[config.mk]
export PLATFORM = asap7
export DESIGN_NAME = phys_free_list_flat
export DESIGN_NICKNAME = d
export VERILOG_FILES = /design/src/rtl/phys_free_list_pkg.sv /design/src/rtl/phys_free_list_if.sv /design/src/rtl/phys_free_list.sv /design/src/flat_wrapper.sv
export SDC_FILE = /design/constraint.sdc
export NUM_CORES = 2
export LEC_CHECK = 0
export BUFFER_PORTS_ARGS = -buffer_cell BUFx3_ASAP7_75t_R
export CORE_MARGIN = 1
export CORE_UTILIZATION = 65
export CORNER = TC
export DETAILED_ROUTE_END_ITERATION = 8
export PLACE_DENSITY = 0.95
export SLEW_MARGIN = 25
export SYNTH_ARGS = -nofsm -noshare
export SYNTH_HDL_FRONTEND = slang
export SYNTH_SLANG_ARGS = --single-unit
[constraint.sdc]
# times in ps, capacitances in fF
create_clock -name clk -period 2530 [get_ports clk]
set_clock_uncertainty 10 [all_clocks]
set_input_delay 126.5 -clock clk [delete_from_list [all_inputs] [get_ports clk]]
set_output_delay 126.5 -clock clk [all_outputs]
set_load 5 [all_outputs]
[src/rtl/phys_free_list_pkg.sv]
// Shared physical-register constants and index type for the rename,
// dispatch and complete stages and the free pool.
package phys_free_list_pkg;

    localparam int NUM_PREG = 64;
    localparam int NUM_ARCH = 32;
    localparam int PREG_W   = $clog2(NUM_PREG);

    typedef logic [PREG_W-1:0] preg_t;

endpackage

[src/rtl/phys_free_list_if.sv]
// Rename/retire side of the physical-register free pool. The master is the
// pipeline (rename requests plus retire frees); the slave is the pool.
interface phys_free_list_if
    import phys_free_list_pkg::*;
#(
    parameter int IDX_W = phys_free_list_pkg::PREG_W
);

    logic             alloc_req_1;
    logic             alloc_req_2;
    logic             alloc_grant_1;
    logic             alloc_grant_2;
    logic [IDX_W-1:0] alloc_preg_1;
    logic [IDX_W-1:0] alloc_preg_2;
    logic             retire_flag_1;
    logic [IDX_W-1:0] fp_ind_1;
    logic             retire_flag_2;
    logic [IDX_W-1:0] fp_ind_2;
    logic [IDX_W:0]   free_count;
    logic             empty;
    logic             free_err;

    modport master (
        output alloc_req_1, alloc_req_2,
        output retire_flag_1, fp_ind_1, retire_flag_2, fp_ind_2,
        input  alloc_grant_1, alloc_grant_2, alloc_preg_1, alloc_preg_2,
        input  free_count, empty, free_err
    );

    modport slave (
        input  alloc_req_1, alloc_req_2,
        input  retire_flag_1, fp_ind_1, retire_flag_2, fp_ind_2,
        output alloc_grant_1, alloc_grant_2, alloc_preg_1, alloc_preg_2,
        output free_count, empty, free_err
    );

endinterface

[src/rtl/phys_free_list.sv]
// Physical-register free pool: circular buffer of free indices plus an in-pool
// bitmap, two allocations and two frees per cycle.
module phys_free_list
    import phys_free_list_pkg::*;
#(
    parameter int NUM_PREG = phys_free_list_pkg::NUM_PREG,
    parameter int NUM_ARCH = phys_free_list_pkg::NUM_ARCH,
    parameter int PREG_W   = phys_free_list_pkg::PREG_W
) (
    input  logic            clk,
    input  logic            rst,
    phys_free_list_if.slave pif
);

    typedef logic [PREG_W-1:0] idx_t;
    typedef logic [PREG_W:0]   cnt_t;

    idx_t                entries_r [NUM_PREG];
    idx_t                head_r;
    idx_t                tail_r;
    cnt_t                count_r;
    logic [NUM_PREG-1:0] in_pool_r;
    logic                empty_r;
    logic                free_err_r;

    logic                grant_1_s;
    logic                grant_2_s;
    idx_t                preg_1_s;
    idx_t                preg_2_s;
    logic                acc_1_s;
    logic                acc_2_s;
    logic                drop_s;
    idx_t                tail_2_s;
    cnt_t                count_next_s;
    logic [NUM_PREG-1:0] pool_next_s;

    // Grants, allocated indices and free acceptance from registered state only.
    always_comb begin
        grant_1_s = pif.alloc_req_1 && (count_r != {(PREG_W+1){1'b0}});
        if (pif.alloc_req_1) begin
            grant_2_s = pif.alloc_req_2 && (count_r >= cnt_t'(2));
        end else begin
            grant_2_s = pif.alloc_req_2 && (count_r != {(PREG_W+1){1'b0}});
        end
        preg_1_s = entries_r[head_r];
        preg_2_s = entries_r[head_r + idx_t'(grant_1_s)];

        // p0 backs x0: freeing it is neither accepted nor an error.
        acc_1_s = pif.retire_flag_1 && (pif.fp_ind_1 != {PREG_W{1'b0}})
                  && !in_pool_r[pif.fp_ind_1];
        acc_2_s = pif.retire_flag_2 && (pif.fp_ind_2 != {PREG_W{1'b0}})
                  && !in_pool_r[pif.fp_ind_2]
                  && !(acc_1_s && (pif.fp_ind_2 == pif.fp_ind_1));
        drop_s  = (pif.retire_flag_1 && (pif.fp_ind_1 != {PREG_W{1'b0}}) && !acc_1_s)
               || (pif.retire_flag_2 && (pif.fp_ind_2 != {PREG_W{1'b0}}) && !acc_2_s);

        tail_2_s     = tail_r + idx_t'(acc_1_s);
        count_next_s = count_r - cnt_t'(grant_1_s) - cnt_t'(grant_2_s)
                               + cnt_t'(acc_1_s) + cnt_t'(acc_2_s);

        // Granted and accepted indices are always distinct, so order is irrelevant.
        pool_next_s = in_pool_r;
        pool_next_s[preg_1_s]     = pool_next_s[preg_1_s] & ~grant_1_s;
        pool_next_s[preg_2_s]     = pool_next_s[preg_2_s] & ~grant_2_s;
        pool_next_s[pif.fp_ind_1] = pool_next_s[pif.fp_ind_1] | acc_1_s;
        pool_next_s[pif.fp_ind_2] = pool_next_s[pif.fp_ind_2] | acc_2_s;
    end

    assign pif.alloc_grant_1 = grant_1_s;
    assign pif.alloc_grant_2 = grant_2_s;
    assign pif.alloc_preg_1  = preg_1_s;
    assign pif.alloc_preg_2  = preg_2_s;
    assign pif.free_count    = count_r;
    assign pif.empty         = empty_r;
    assign pif.free_err      = free_err_r;

    // Buffer storage: reset preloads the unmapped registers, frees append at tail.
    always_ff @(posedge clk or posedge rst) begin
        if (rst) begin
            for (int i = 0; i < NUM_PREG; i++) begin
                if (i < NUM_PREG - NUM_ARCH) begin
                    entries_r[i] <= idx_t'(NUM_ARCH + i);
                end else begin
                    entries_r[i] <= {PREG_W{1'b0}};
                end
            end
        end else begin
            if (acc_1_s) begin
                entries_r[tail_r] <= pif.fp_ind_1;
            end
            if (acc_2_s) begin
                entries_r[tail_2_s] <= pif.fp_ind_2;
            end
        end
    end

    // Pointers, occupancy, bitmap and status flags.
    always_ff @(posedge clk or posedge rst) begin
        if (rst) begin
            head_r     <= {PREG_W{1'b0}};
            tail_r     <= idx_t'(NUM_PREG - NUM_ARCH);
            count_r    <= cnt_t'(NUM_PREG - NUM_ARCH);
            empty_r    <= 1'b0;
            free_err_r <= 1'b0;
            for (int i = 0; i < NUM_PREG; i++) begin
                in_pool_r[i] <= (i >= NUM_ARCH);
            end
        end else begin
            head_r     <= head_r + idx_t'(grant_1_s) + idx_t'(grant_2_s);
            tail_r     <= tail_2_s + idx_t'(acc_2_s);
            count_r    <= count_next_s;
            empty_r    <= (count_next_s == {(PREG_W+1){1'b0}});
            free_err_r <= free_err_r | drop_s;
            in_pool_r  <= pool_next_s;
        end
    end

endmodule

[src/flat_wrapper.sv]
// flat-port wrapper written by rule: the top's interface ports become plain ports
module phys_free_list_flat import phys_free_list_pkg::*;
#(
    parameter int NUM_PREG = phys_free_list_pkg::NUM_PREG,
    parameter int NUM_ARCH = phys_free_list_pkg::NUM_ARCH,
    parameter int PREG_W   = phys_free_list_pkg::PREG_W
)
  (clk, rst, pif_alloc_req_1, pif_alloc_req_2, pif_retire_flag_1, pif_fp_ind_1, pif_retire_flag_2, pif_fp_ind_2, pif_alloc_grant_1, pif_alloc_grant_2, pif_alloc_preg_1, pif_alloc_preg_2, pif_free_count, pif_empty, pif_free_err);
  phys_free_list_if #(.IDX_W(6)) pif_i ();
  input  logic clk;
  input  logic rst;
  input wire logic [$bits(pif_i.alloc_req_1)-1:0] pif_alloc_req_1;
  input wire logic [$bits(pif_i.alloc_req_2)-1:0] pif_alloc_req_2;
  input wire logic [$bits(pif_i.retire_flag_1)-1:0] pif_retire_flag_1;
  input wire logic [$bits(pif_i.fp_ind_1)-1:0] pif_fp_ind_1;
  input wire logic [$bits(pif_i.retire_flag_2)-1:0] pif_retire_flag_2;
  input wire logic [$bits(pif_i.fp_ind_2)-1:0] pif_fp_ind_2;
  output wire logic [$bits(pif_i.alloc_grant_1)-1:0] pif_alloc_grant_1;
  output wire logic [$bits(pif_i.alloc_grant_2)-1:0] pif_alloc_grant_2;
  output wire logic [$bits(pif_i.alloc_preg_1)-1:0] pif_alloc_preg_1;
  output wire logic [$bits(pif_i.alloc_preg_2)-1:0] pif_alloc_preg_2;
  output wire logic [$bits(pif_i.free_count)-1:0] pif_free_count;
  output wire logic [$bits(pif_i.empty)-1:0] pif_empty;
  output wire logic [$bits(pif_i.free_err)-1:0] pif_free_err;
  assign pif_i.alloc_req_1 = pif_alloc_req_1;
  assign pif_i.alloc_req_2 = pif_alloc_req_2;
  assign pif_i.retire_flag_1 = pif_retire_flag_1;
  assign pif_i.fp_ind_1 = pif_fp_ind_1;
  assign pif_i.retire_flag_2 = pif_retire_flag_2;
  assign pif_i.fp_ind_2 = pif_fp_ind_2;
  assign pif_alloc_grant_1 = pif_i.alloc_grant_1;
  assign pif_alloc_grant_2 = pif_i.alloc_grant_2;
  assign pif_alloc_preg_1 = pif_i.alloc_preg_1;
  assign pif_alloc_preg_2 = pif_i.alloc_preg_2;
  assign pif_free_count = pif_i.free_count;
  assign pif_empty = pif_i.empty;
  assign pif_free_err = pif_i.free_err;
  phys_free_list #(.NUM_PREG(NUM_PREG), .NUM_ARCH(NUM_ARCH), .PREG_W(PREG_W)) u_core (.clk(clk), .rst(rst), .pif(pif_i));
endmodule
[asap7_excerpts/config.mk]
# From asap7/config.mk (excerpt)
# A value set with ?= is a default, which the design's own settings replace.
export DONT_USE_CELLS          = *x1p*_ASAP7* *xp*_ASAP7*
export DONT_USE_CELLS          += SDF* ICG*
export IO_PLACER_H             ?= M4
export IO_PLACER_V             ?= M5
export PLACE_DENSITY ?= 0.60
export MIN_ROUTING_LAYER       ?= M2
export MIN_CLK_ROUTING_LAYER   ?= M4
export MAX_ROUTING_LAYER       ?= M7
[asap7_excerpts/tech.lef]
# From asap7/lef/asap7_tech_1x_201209.lef (excerpt)
LAYER M2
  TYPE ROUTING ;
  DIRECTION HORIZONTAL ;
  WIDTH 0.018 ;
  PITCH 0.045 0.036 ;
END M2
LAYER M3
  TYPE ROUTING ;
  DIRECTION VERTICAL ;
  PITCH 0.036 ;
  WIDTH 0.018 ;
END M3
LAYER M4
  TYPE ROUTING ;
  DIRECTION HORIZONTAL ;
  PITCH 0.048 ;
  WIDTH 0.024 ;
END M4
LAYER M5
  TYPE ROUTING ;
  DIRECTION VERTICAL ;
  PITCH 0.048 ;
  WIDTH 0.024 ;
END M5
LAYER M6
  TYPE ROUTING ;
  DIRECTION HORIZONTAL ;
  PITCH 0.064 ;
  WIDTH 0.032 ;
END M6
LAYER M7
  TYPE ROUTING ;
  DIRECTION VERTICAL ;
  PITCH 0.064 ;
  WIDTH 0.032 ;
  TYPE ROUTING ;
  DIRECTION VERTICAL ;
END M7
# From asap7/lef/asap7sc7p5t_28_R_1x_220121a.lef (excerpt)
SITE asap7sc7p5t
  CLASS CORE ;
  SIZE 0.054 BY 0.270 ;
END asap7sc7p5t
[asap7_excerpts/setRC.tcl]
# From asap7/setRC.tcl (excerpt)
# kohm/um and fF/um, for estimates until the routed wires are extracted.
set_layer_rc -layer M2 -resistance 4.62311E-02 -capacitance 1.84542E-01
set_layer_rc -layer M3 -resistance 3.63251E-02 -capacitance 1.53955E-01
set_layer_rc -layer M4 -resistance 2.03083E-02 -capacitance 1.89434E-01
set_layer_rc -layer M5 -resistance 1.93005E-02 -capacitance 1.71593E-01
set_layer_rc -layer M6 -resistance 1.18619E-02 -capacitance 1.76146E-01
set_layer_rc -layer M7 -resistance 1.25311E-02 -capacitance 1.47030E-01
set_wire_rc -signal -resistance 3.23151E-02 -capacitance 1.73323E-01
set_wire_rc -clock -resistance 5.13971E-02 -capacitance 1.44549E-01
[asap7_excerpts/cells.lib]
/* Parts of the Liberty data used for synthesis and timing (excerpt, values as in the source). It
   holds, for a selection of cell families, the type with the most instances after synthesis. It
   also covers part of the worst setup path after synthesis. Delay tables are given for some arcs of
   that path. The other tables are samples, cut to their first index points. Units and nominal
   conditions, the same in each file, are given once. Other cells, attributes and tables are
   omitted. */
/* asap7/lib/NLDM/asap7sc7p5t_AO_RVT_TT_nldm_211120.lib.gz */
library (asap7sc7p5t_AO_RVT_TT_nldm_211120) {
  delay_model : table_lookup;
  capacitive_load_unit (1,ff);
  leakage_power_unit : "1pW";
  time_unit : "1ps";
  voltage_unit : "1V";
  nom_temperature : 25;
  nom_voltage : 0.7;
  operating_conditions (PVT_0P7V_25C) {
    process : 1;
    temperature : 25;
    voltage : 0.7;
  }
  power_lut_template (power_template_7x7_x1) {
    variable_1 : input_transition_time;
    variable_2 : total_output_net_capacitance;
  }
  cell (AO21x1_ASAP7_75t_R) {
    area : 0.08748;
    leakage_power () {
      value : 121.333;
    }
    pin (Y) {
      direction : output;
      function : "(A1 * A2) + (B)";
      internal_power () {
        related_pin : "B";
        when : "(!A1 * !A2)";
        rise_power (power_template_7x7_x1) {
          index_1 ("5, 10, 20");
          index_2 ("0.72, 1.44");
          values ( \
            "0.101072, 0.105126", \
            "0.096912, 0.100737", \
            "0.092836, 0.0960597" \
          );
        }
      }
    }
    pin (A1) {
      direction : input;
      capacitance : 0.556025;
      rise_capacitance : 0.556025;
      fall_capacitance : 0.547479;
    }
    pin (A2) {
      direction : input;
      capacitance : 0.57002;
      rise_capacitance : 0.57002;
      fall_capacitance : 0.56961;
    }
    pin (B) {
      direction : input;
      capacitance : 0.570737;
      rise_capacitance : 0.56451;
      fall_capacitance : 0.570737;
    }
  }
}
/* asap7/lib/NLDM/asap7sc7p5t_INVBUF_RVT_TT_nldm_220122.lib.gz */
library (asap7sc7p5t_INVBUF_RVT_TT_nldm_211120) {
  lu_table_template (delay_template_7x7_x1) {
    variable_1 : input_net_transition;
    variable_2 : total_output_net_capacitance;
  }
  cell (BUFx2_ASAP7_75t_R) {
    area : 0.0729;
    leakage_power () {
      value : 136.426;
    }
    pin (Y) {
      direction : output;
      function : "A";
      timing () {
        related_pin : "A";
        timing_sense : positive_unate;
        timing_type : combinational;
        cell_fall (delay_template_7x7_x1) {
          index_1 ("5, 10, 20, 40, 80, 160, 320");
          index_2 ("1.44, 2.88, 5.76, 11.52, 23.04, 46.08, 92.16");
          values ( \
            "18.469, 21.5177, 26.7805, 36.4587, 55.2937, 92.8053, 167.651", \
            "20.1543, 23.2247, 28.4881, 38.1668, 57.0363, 94.5265, 169.396", \
            "23.8343, 26.8191, 32.0155, 41.7962, 60.6564, 98.2173, 173.081", \
            "30.2713, 33.4216, 38.7057, 48.4234, 67.1997, 104.667, 179.54", \
            "39.1506, 42.5447, 48.1008, 57.9234, 76.8625, 114.324, 189.127", \
            "51.4428, 55.2048, 61.1634, 71.2342, 90.1515, 127.804, 202.553", \
            "67.8243, 72.1925, 78.8022, 89.4095, 108.375, 145.638, 220.33" \
          );
        }
      }
    }
    pin (A) {
      direction : input;
      capacitance : 0.534279;
      rise_capacitance : 0.534279;
      fall_capacitance : 0.53423;
    }
  }
}
/* asap7/lib/NLDM/asap7sc7p5t_SEQ_RVT_TT_nldm_220123.lib */
library (asap7sc7p5t_SEQ_RVT_TT_nldm_220123) {
  power_lut_template (passive_power_template_7x1) {
    variable_1 : input_transition_time;
  }
  cell (DFFASRHQNx1_ASAP7_75t_R) {
    area : 0.37908;
    leakage_power () {
      value : 288.555;
    }
    pin (QN) {
      direction : output;
      function : "IQN";
    }
    pin (CLK) {
      direction : input;
      capacitance : 0.462899;
      rise_capacitance : 0.462899;
      fall_capacitance : 0.461096;
      internal_power () {
        when : "(!D * !RESETN * !SETN * !QN)";
        rise_power (passive_power_template_7x1) {
          index_1 ("5, 10, 20");
          values ( \
            "0.267014, 0.264108, 0.259228" \
          );
        }
      }
    }
    pin (D) {
      direction : input;
      capacitance : 0.561679;
      rise_capacitance : 0.561679;
      fall_capacitance : 0.558755;
    }
    pin (RESETN) {
      direction : input;
      capacitance : 0.73979;
      rise_capacitance : 0.73979;
      fall_capacitance : 0.737324;
    }
    pin (SETN) {
      direction : input;
      capacitance : 1.07945;
      rise_capacitance : 1.07724;
      fall_capacitance : 1.07945;
    }
    ff (IQN,IQNN) {
      clear : "!SETN";
      clocked_on : "CLK";
      next_state : "!D";
      preset : "!RESETN";
    }
  }
}
/* asap7/lib/NLDM/asap7sc7p5t_SIMPLE_RVT_TT_nldm_211120.lib.gz */
library (asap7sc7p5t_SIMPLE_RVT_TT_nldm_211120) {
  lu_table_template (delay_template_7x7_x1) {
    variable_1 : input_net_transition;
    variable_2 : total_output_net_capacitance;
  }
  cell (AND3x1_ASAP7_75t_R) {
    area : 0.08748;
    pin (Y) {
      direction : output;
      function : "(A * B * C)";
      timing () {
        related_pin : "C";
        timing_sense : positive_unate;
        timing_type : combinational;
        cell_fall (delay_template_7x7_x1) {
          index_1 ("5, 10, 20, 40, 80, 160, 320");
          index_2 ("0.72, 1.44, 2.88, 5.76, 11.52, 23.04, 46.08");
          values ( \
            "15.2217, 17.9227, 22.8361, 32.3047, 51.0386, 88.4037, 163.031", \
            "17.0598, 19.7513, 24.6789, 34.1354, 52.8242, 90.1979, 164.866", \
            "20.4921, 23.1757, 28.1149, 37.596, 56.3429, 93.7186, 168.351", \
            "25.9776, 28.7748, 33.8401, 43.3522, 62.1222, 99.5001, 174.129", \
            "33.5416, 36.483, 41.5734, 51.1135, 69.9449, 107.366, 182.001", \
            "43.6568, 46.8735, 52.1871, 61.8455, 80.6515, 118.115, 192.813", \
            "57.1916, 60.8755, 66.6782, 76.5294, 95.3139, 132.64, 207.373" \
          );
        }
      }
    }
    pin (A) {
      direction : input;
      capacitance : 0.589755;
      rise_capacitance : 0.589102;
      fall_capacitance : 0.589755;
    }
    pin (B) {
      direction : input;
      capacitance : 0.553015;
      rise_capacitance : 0.553015;
      fall_capacitance : 0.541101;
    }
    pin (C) {
      direction : input;
      capacitance : 0.55229;
      rise_capacitance : 0.55229;
      fall_capacitance : 0.539277;
    }
  }
  cell (NAND2x1_ASAP7_75t_R) {
    area : 0.08748;
    leakage_power () {
      value : 91.2355;
    }
    pin (Y) {
      direction : output;
      function : "(!A) + (!B)";
    }
    pin (A) {
      direction : input;
      capacitance : 0.990183;
      rise_capacitance : 0.990183;
      fall_capacitance : 0.953971;
    }
    pin (B) {
      direction : input;
      capacitance : 0.990331;
      rise_capacitance : 0.988843;
      fall_capacitance : 0.990331;
    }
  }
  cell (OR4x1_ASAP7_75t_R) {
    area : 0.10206;
    pin (Y) {
      direction : output;
      function : "(A) + (B) + (C) + (D)";
      timing () {
        related_pin : "C";
        timing_sense : positive_unate;
        timing_type : combinational;
        cell_fall (delay_template_7x7_x1) {
          index_1 ("5, 10, 20, 40, 80, 160, 320");
          index_2 ("0.72, 1.44, 2.88, 5.76, 11.52, 23.04, 46.08");
          values ( \
            "35.9731, 40.037, 46.6531, 57.6871, 77.3839, 115.103, 189.812", \
            "37.0221, 41.0928, 47.6996, 58.7343, 78.4318, 116.153, 190.878", \
            "39.0437, 43.1296, 49.7185, 60.7637, 80.4681, 118.192, 192.902", \
            "42.902, 46.9748, 53.553, 64.5761, 84.3151, 121.999, 196.723", \
            "48.9047, 53.1594, 59.9944, 71.2785, 91.1183, 128.847, 203.599", \
            "57.799, 62.252, 69.3914, 80.9664, 101.113, 139.253, 214.079", \
            "72.4638, 77.395, 85.0351, 97.0847, 117.632, 155.857, 231.049" \
          );
        }
      }
    }
    pin (A) {
      direction : input;
      capacitance : 0.596175;
      rise_capacitance : 0.596175;
      fall_capacitance : 0.592498;
    }
    pin (B) {
      direction : input;
      capacitance : 0.551855;
      rise_capacitance : 0.541074;
      fall_capacitance : 0.551855;
    }
    pin (C) {
      direction : input;
      capacitance : 0.547777;
      rise_capacitance : 0.537029;
      fall_capacitance : 0.547777;
    }
    pin (D) {
      direction : input;
      capacitance : 0.567232;
      rise_capacitance : 0.554792;
      fall_capacitance : 0.567232;
    }
  }
}
# == After elaboration in Yosys (flattened, before gate mapping) ==
# Cells that the tools add are included.
# totals
ff_bits,469
in_bits,18
out_inout_bits,23
# classes
n_addsub,8
n_lt_le_gt_ge,15
n_eq_ne,1
muxes,39
n_bitwise,11
n_reduce_logical,27
# ops
op,count
$bwmux W384,2
$mux W384,2
$bwmux W64,4
$bmux W6 S6,2
$demux W6 S6,2
$bmux W1 S6,6
$mux W6,6
$ge A7 B7 Y1 const B,4
$lt A6 B7 Y1 const B,4
$not A6 Y7,4
$add A6 B1 Y6,4
$demux W1 S6,4
$ge A6 B1 Y1 const B,4
$logic_and A1 B1 Y1,17
$add A7 B1 Y7,2
$lt A7 B1 Y1 const B,2
$sub A7 B1 Y7,2
$reduce_bool A6 Y1,2
$mux W1,11
$ge A7 B2 Y1 const B,1
$logic_not A7 Y1,1
$reduce_bool A7 Y1,1
$eq A6 B6 Y1,1
$logic_not A1 Y1,5
4 further kinds,8

# == Depth between registers and ports, before layout ==
# logic_depth
depth_word,21
ltp_mapped,39
ltp_nobuf,27

# == Worst setup path before layout ==
# No wires, ideal clock.
# synth_path
kind,input to register
startpoint,input pif_alloc_req_1
endpoint,register u_core.in_pool_r[16]
setup_time_ps,23.1
t_arrival_ps,1137.0
t_required_ps,2496.9
slack_ps,1360.0
stages,34
path_buffers,10
cell_sequence,INVx1 AOI211x1 NOR2x1 BUFx3 BUFx3 BUFx3 BUFx2 OA211x2 OR3x1 OA211x2 OR3x1 AND3x1 AO21x1 BUFx2 NOR2x1 INVx1 OA33x2 AND5x1 BUFx3 BUFx6f OA21x2 OA21x2 OR4x1 OA31x2 OR4x1 OR2x2 BUFx3 OA211x2 OR4x1 AO22x1 OA31x2 BUFx12f BUFx12f OAI21x1
# synth_between
elab_chain_cells,19
word_cells_on_any_way,28
# synth_rtl
item,line_no,source
start: declaration,flat_wrapper.sv:12,input wire logic [$bits(pif_i.alloc_req_1)-1:0] pif_alloc_req_1;
$logic_and A1 B1 Y1 *,phys_free_list.sv:39,grant_1_s = pif.alloc_req_1 && (count_r != {(PREG_W+1){1'b0}});
$add A6 B1 Y6 *,phys_free_list.sv:46,preg_2_s = entries_r[head_r + idx_t'(grant_1_s)];
$not A6 Y7 (not written as such) *,phys_free_list.sv:46,
$bmux W6 S6 *,phys_free_list.sv:46,
$mux W6 (not written as such) * (2 in a row),phys_free_list.sv:46,
named net pif_alloc_preg_2[5],flat_wrapper.sv:21,output wire logic [$bits(pif_i.alloc_preg_2)-1:0] pif_alloc_preg_2;
$lt A6 B7 Y1 (not written as such) / $ge A6 B1 Y1 (equally long branches),phys_free_list.sv:64,pool_next_s[preg_2_s] = pool_next_s[preg_2_s] & ~grant_2_s;
$logic_and A1 B1 Y1 (not written as such),phys_free_list.sv:64,
[4 not listed],n/a,
$mux W1 (not written as such),phys_free_list.sv:65,pool_next_s[pif.fp_ind_1] = pool_next_s[pif.fp_ind_1] | acc_1_s;
$or A1 B1 Y1,phys_free_list.sv:65,
$bwmux W64 *,phys_free_list.sv:65,
$bmux W1 S6,phys_free_list.sv:66,pool_next_s[pif.fp_ind_2] = pool_next_s[pif.fp_ind_2] | acc_2_s;
$mux W1 (not written as such),phys_free_list.sv:66,
$or A1 B1 Y1,phys_free_list.sv:66,
$bwmux W64 *,phys_free_list.sv:66,
named net u_core.pool_next_s[16],phys_free_list.sv:35,logic [NUM_PREG-1:0] pool_next_s;
end signal: indexed assignment,phys_free_list.sv:106,in_pool_r[i] <= (i >= NUM_ARCH);
end signal: assignment,phys_free_list.sv:114,in_pool_r <= pool_next_s;
end: declaration,phys_free_list.sv:22,logic [NUM_PREG-1:0] in_pool_r;
# Mark *: on every way through the listed nets, which the timed path passes. The rest lies on a longest branch. The select of a mux whose other input is x is not followed.

# == Worst setup path in the final report ==
# layout_path
startpoint,register u_core.head_r[0]
endpoint,register u_core.in_pool_r[42]
# layout_between
elab_chain_cells,21
word_cells_on_any_way,35
# layout_rtl
item,line_no,source
start: declaration,phys_free_list.sv:19,idx_t head_r;
start signal: assignment,phys_free_list.sv:100,head_r <= {PREG_W{1'b0}};
start signal: assignment,phys_free_list.sv:109,head_r <= head_r + idx_t'(grant_1_s) + idx_t'(grant_2_s);
$not A6 Y7 (not written as such),phys_free_list.sv:45,preg_1_s = entries_r[head_r];
$bmux W6 S6,phys_free_list.sv:45,
$mux W6 (not written as such) (2 in a row),phys_free_list.sv:45,
$lt A6 B7 Y1 (not written as such) / $ge A6 B1 Y1 (equally long branches),phys_free_list.sv:63,pool_next_s[preg_1_s] = pool_next_s[preg_1_s] & ~grant_1_s;
$logic_and A1 B1 Y1 (not written as such),phys_free_list.sv:63,
$mux W1 (not written as such),phys_free_list.sv:63,
$demux W1 S6,phys_free_list.sv:63,
$bwmux W64,phys_free_list.sv:63,
[5 not listed],n/a,
$mux W1 (not written as such),phys_free_list.sv:65,
$or A1 B1 Y1,phys_free_list.sv:65,
$bwmux W64 *,phys_free_list.sv:65,
$bmux W1 S6,phys_free_list.sv:66,
$mux W1 (not written as such),phys_free_list.sv:66,
$or A1 B1 Y1,phys_free_list.sv:66,
$bwmux W64 *,phys_free_list.sv:66,
named net u_core.pool_next_s[42],phys_free_list.sv:35,
# Marks and branches as above.

# == Cells and area after synthesis, for the excerpt's cell types ==
# synth_cells_by_type
cell_type,count,total_area_um2
BUFx2,475,34.628
DFFASRHQNx1,469,177.789
AO21x1,405,35.429
NAND2x1,405,35.429
AND3x1,148,12.947
OR4x1,44,4.491
types not in the excerpt (44),2931,307.390
total,4877,608.103

# == Slew, load and delay along the worst setup path after synthesis ==
# No wires, ideal clock.
# synth_path_start
kind,input to register
input_arrival_ps,126.5
# synth_path_arcs
cell_type,arc,edges,input_transition_ps,fanout,load_fF,cell_delay_ps
INVx1,A to Y,rise to fall,0.0,4,3.50,13.3
AOI211x1,C to Y,fall to rise,24.9,8,5.57,46.3
NOR2x1,A to Y,rise to fall,79.7,10,6.40,53.0
BUFx3,A to Y,fall to fall,61.0,10,6.53,40.0
BUFx3,A to Y,fall to fall,20.7,10,5.31,27.6
BUFx3,A to Y,fall to fall,16.6,10,6.08,27.1
BUFx2,A to Y,fall to fall,18.2,10,4.69,29.5
OA211x2,C to Y,fall to fall,20.3,1,0.55,39.7
OR3x1,C to Y,fall to fall,12.5,1,0.39,27.9
OA211x2,B to Y,fall to fall,9.8,1,0.55,34.3
OR3x1,B to Y,fall to fall,12.5,1,0.54,28.3
AND3x1,C to Y,fall to fall,10.8,1,0.57,16.8
[10 not listed],n/a,n/a,n/a,n/a,n/a,n/a
OR4x1,C to Y,fall to fall,8.4,1,0.88,37.6
OA31x2,A1 to Y,fall to fall,15.2,1,0.59,24.5
OR4x1,A to Y,fall to fall,10.6,4,2.60,42.1
OR2x2,B to Y,fall to fall,26.9,4,1.91,30.5
BUFx3,A to Y,fall to fall,13.1,10,4.51,23.8
OA211x2,C to Y,fall to fall,14.8,1,0.57,37.8
OR4x1,D to Y,fall to fall,12.6,1,0.41,36.4
AO22x1,A2 to Y,fall to fall,11.8,1,1.06,28.0
OA31x2,A3 to Y,fall to fall,13.5,1,2.34,28.2
BUFx12f,A to Y,fall to fall,16.5,9,17.36,24.7
BUFx12f,A to Y,fall to fall,16.0,10,10.97,22.3
OAI21x1,A1 to Y,fall to rise,11.9,1,0.56,11.8
# synth_capture
t_arrival_ps,1137.0
t_required_ps,2496.9
slack_ps,1360.0

==> flow_metrics.env <==
export IMPL_outcome="finished with violations"
export IMPL_violations="slew limit"
export IMPL_grt_first_pass_wirelength_mm=27.84
export IMPL_postCtsSetupRepairBufs=0
export IMPL_hpwl_mm=12.55
export IMPL_leakage_uw=0.4453
export IMPL_cp_arrival_ps=1961
export IMPL_cap_viol_max_count=0
export IMPL_cts_htree_levels=1
export IMPL_cts_tree="built"
export IMPL_cp_end_kind="flip-flop"
export IMPL_avgSynthCellArea_sq_um=0.1247
export IMPL_port_buffers=40
export IMPL_rsz0062_at_grt="false"
export IMPL_seq_area_sq_um=177.8
export IMPL_synth_top_area_share_pct=29.24
export IMPL_fmax_ghz=0.5281
export IMPL_ys_seq_area_share_pct=29.24
export IMPL_cts_root_buf="BUFx8"
export IMPL_drc=0
export IMPL_synth_area_leader_cell="DFFASRHQNx1"
export IMPL_grt_start_max_net_pins=142
export IMPL_crit_type="reg2reg"
export IMPL_cp_required_ps=2598
export IMPL_area_growth_pct=3.354
export IMPL_maxSlewViolCount=26
export IMPL_path_depth=34
export IMPL_start_util_pct=65.91
export IMPL_r2r_end="u_core.in_pool_r[42]"
export IMPL_p_per_area_nw_per_um2=3484
export IMPL_worstMarginPinSlew_ps=335.0
export IMPL_reg2regPathDepth=34
export IMPL_finalSetupViolations=0
export IMPL_crit_slowest_cell="BUFx3"
export IMPL_insertion_delay_ps=115
export IMPL_relSlewSlack_pct=-4.678
export IMPL_dieArea_sq_um=1062
export IMPL_syn_inst=4877
export IMPL_stdcell_area_sq_um=628.5
export IMPL_overflow=0
export IMPL_min_path_type="in2async"
export IMPL_die_y_microns=32.59
export IMPL_min_period_ps=1893
export IMPL_grtUsageTotal_pct=20.83
export IMPL_ctsResizeCount=0
export IMPL_first_pass_iters=6
export IMPL_cts_buffer_depth=3
export IMPL_timing_rr_start="u_core.head_r[0]"
export IMPL_ant_nets=0
export IMPL_layout_drive_gt1_share_pct=24.08
export IMPL_netlist_area_sq_um=608.1
export IMPL_hold_buffers=0
export IMPL_netlist_top_cells_area="DFFASRHQNx1 (29%), OA211x2 (7.2%), AO221x1 (6.7%), AO21x1 (5.8%), NAND2x1 (5.8%)"
export IMPL_fillers=4198
export IMPL_routed_wl_m4_mm=4.905
export IMPL_fin_tns_setup_ps=0
export IMPL_max_stage_delay_ps=99
export IMPL_yosys_warnings=1
export IMPL_final_util_pct=68.12
export IMPL_drt_iter0_markers=2983
export IMPL_routed_wl_m3_mm=8.807
export IMPL_cts_made_buffers=28
export IMPL_via_per_inst=10.58
export IMPL_clk_pin_slew_ps=19
export IMPL_die_w_microns=32.59
export IMPL_synth_top_flop_cell="DFFASRHQNx1"
export IMPL_core_area_sq_um=922.6
export IMPL_crit_family="simple AND/OR/NAND/NOR gates"
export IMPL_ir_drop_v=0.002685
export IMPL_fin_nets=5018
export IMPL_cp_start_kind="flip-flop"
export IMPL_critPathBufInv=8
export IMPL_routed_via_count=56040
export IMPL_ys_types=50
export IMPL_hold_viol=0
export IMPL_synth_seq_cells=469
export IMPL_avgRoutedWirePerCell_microns=3.732
export IMPL_synthArstFlopShare_pct=100.0
export IMPL_clock_sinks=469
export IMPL_regToRegSetupSlack_ps=637
export IMPL_m2_length_mm=4.297
export IMPL_yosysMostFrequentCell="BUFx2"
export IMPL_cp_max_fo=71
export IMPL_io_pins=41
export IMPL_place_area_sq_um=607.7
export IMPL_synth_common_cells="BUFx2 (475), DFFASRHQNx1 (469), AO21x1 (405), NAND2x1 (405), OA211x2 (377)"
export IMPL_diodes=0
export IMPL_gp_congestion=0.7289
export IMPL_finalCritPeriodShare_pct=74.84
export IMPL_multiInputGateArea_sq_um=374.4
export IMPL_grt_pass1_vias=46980
export IMPL_finalWirelength_mm=19.77
export IMPL_rows=112
## how the worst max path moves through the flow
stage	from	endpoint	slack, ps
after floorplan	rst	u_core.entries_r[192]	366
after CTS	u_core.head_r[0]	u_core.in_pool_r[43]	702
after global routing	u_core.head_r[0]	u_core.in_pool_r[42]	648
final	u_core.head_r[0]	u_core.in_pool_r[42]	637
after detailed placement	pif_alloc_req_1	u_core.in_pool_r[43]	697
after global placement	pif_alloc_req_1	u_core.in_pool_r[1]	724
## layer usage
metal | vias up | GRT usage [%] | part of all wire (%)
M6 | 24 | 0.6893 | 1.1
M5 | 234 | 8.343 | 7.5
M3 | 9044 | 39.99 | 45
M7 | - | 0.3748 | 0.20
M1 | 17710 | - | -
M2 | 27290 | 43.09 | 22
M4 | 1746 | 11.05 | 25
## state kept, by name, indices dropped and copies added (netlist names)
signal / count
u_core.entries_r: 384
u_core.in_pool_r: 64
u_core.pif.free_count: 7
u_core.head_r: 6
u_core.tail_r: 6
u_core.pif.empty: 1
u_core.pif.free_err: 1
## power by group
group          total, uW  switching [uW]  internal [uW]
Clock                174            85.1           88.7
Sequential           493             128            365
Combinational       1520             882            641
Total               2190            1100           1090
## final cells by class
type	instances	area share, %
Multi-Input combinational cell	3517	59.57
Timing Repair Buffer	133	3.039
Tie cell	469	3.264
Tap cell	281	1.304
Clock inverter	9	0.2041
Clock buffer	40	1.663
Inverter	379	2.668
Sequential cell	469	28.29
## cells by family after synthesis
| family | Yosys count | synth area share (%) |
|---|---|---|
| flip-flops | 469 | 29.24 |
| buffers and inverters | 890 | 9.190 |
| AO/OA/AOI/OAI | 1868 | 36.80 |
| adder cells (fa/ha/maj) | 4 | 0.1223 |
| other | 1 | 0.007193 |
| AND/OR/NAND/NOR | 1606 | 23.61 |
| XOR/XNOR | 39 | 1.029 |
## worst reg2reg max path: cells and delay by family, from the launching register on
family / cells / stage delay (ps)
DFF: 1 / 56
AOI/OAI and AO/OA: 13 / 657
buffers and inverters: 8 / 539
and+or+nand+nor: 13 / 600
## through the flow
stage               worst slack (ps)  hold slack, ps  std cells  total power [uW]
floorplan                      366.2           59.76       5345              1762
global placement               723.5           62.07       5222              1902
detailed placement             697.1           61.99       5222              1922
CTS                            701.6           29.29       5271              2093
global route                   647.8           25.95       5297              2204
finish                         636.5           24.53       5297              2190
## layout by cell type (no fill, tap or decap), types with 111 or more instances in the layout
cell	instances
OAI21x1	111
AND2x2	257
OA211x2	377
NAND2x1	405
TIEHIx1	469
AND3x1	148
OA21x2	187
AO221x1	278
AO32x1	183
OR3x1	263
AO21x1	405
DFFASRHQNx1	469
INVx1	371
NOR2x1	370
Note: power is estimated with default switching activity, not from simulation.
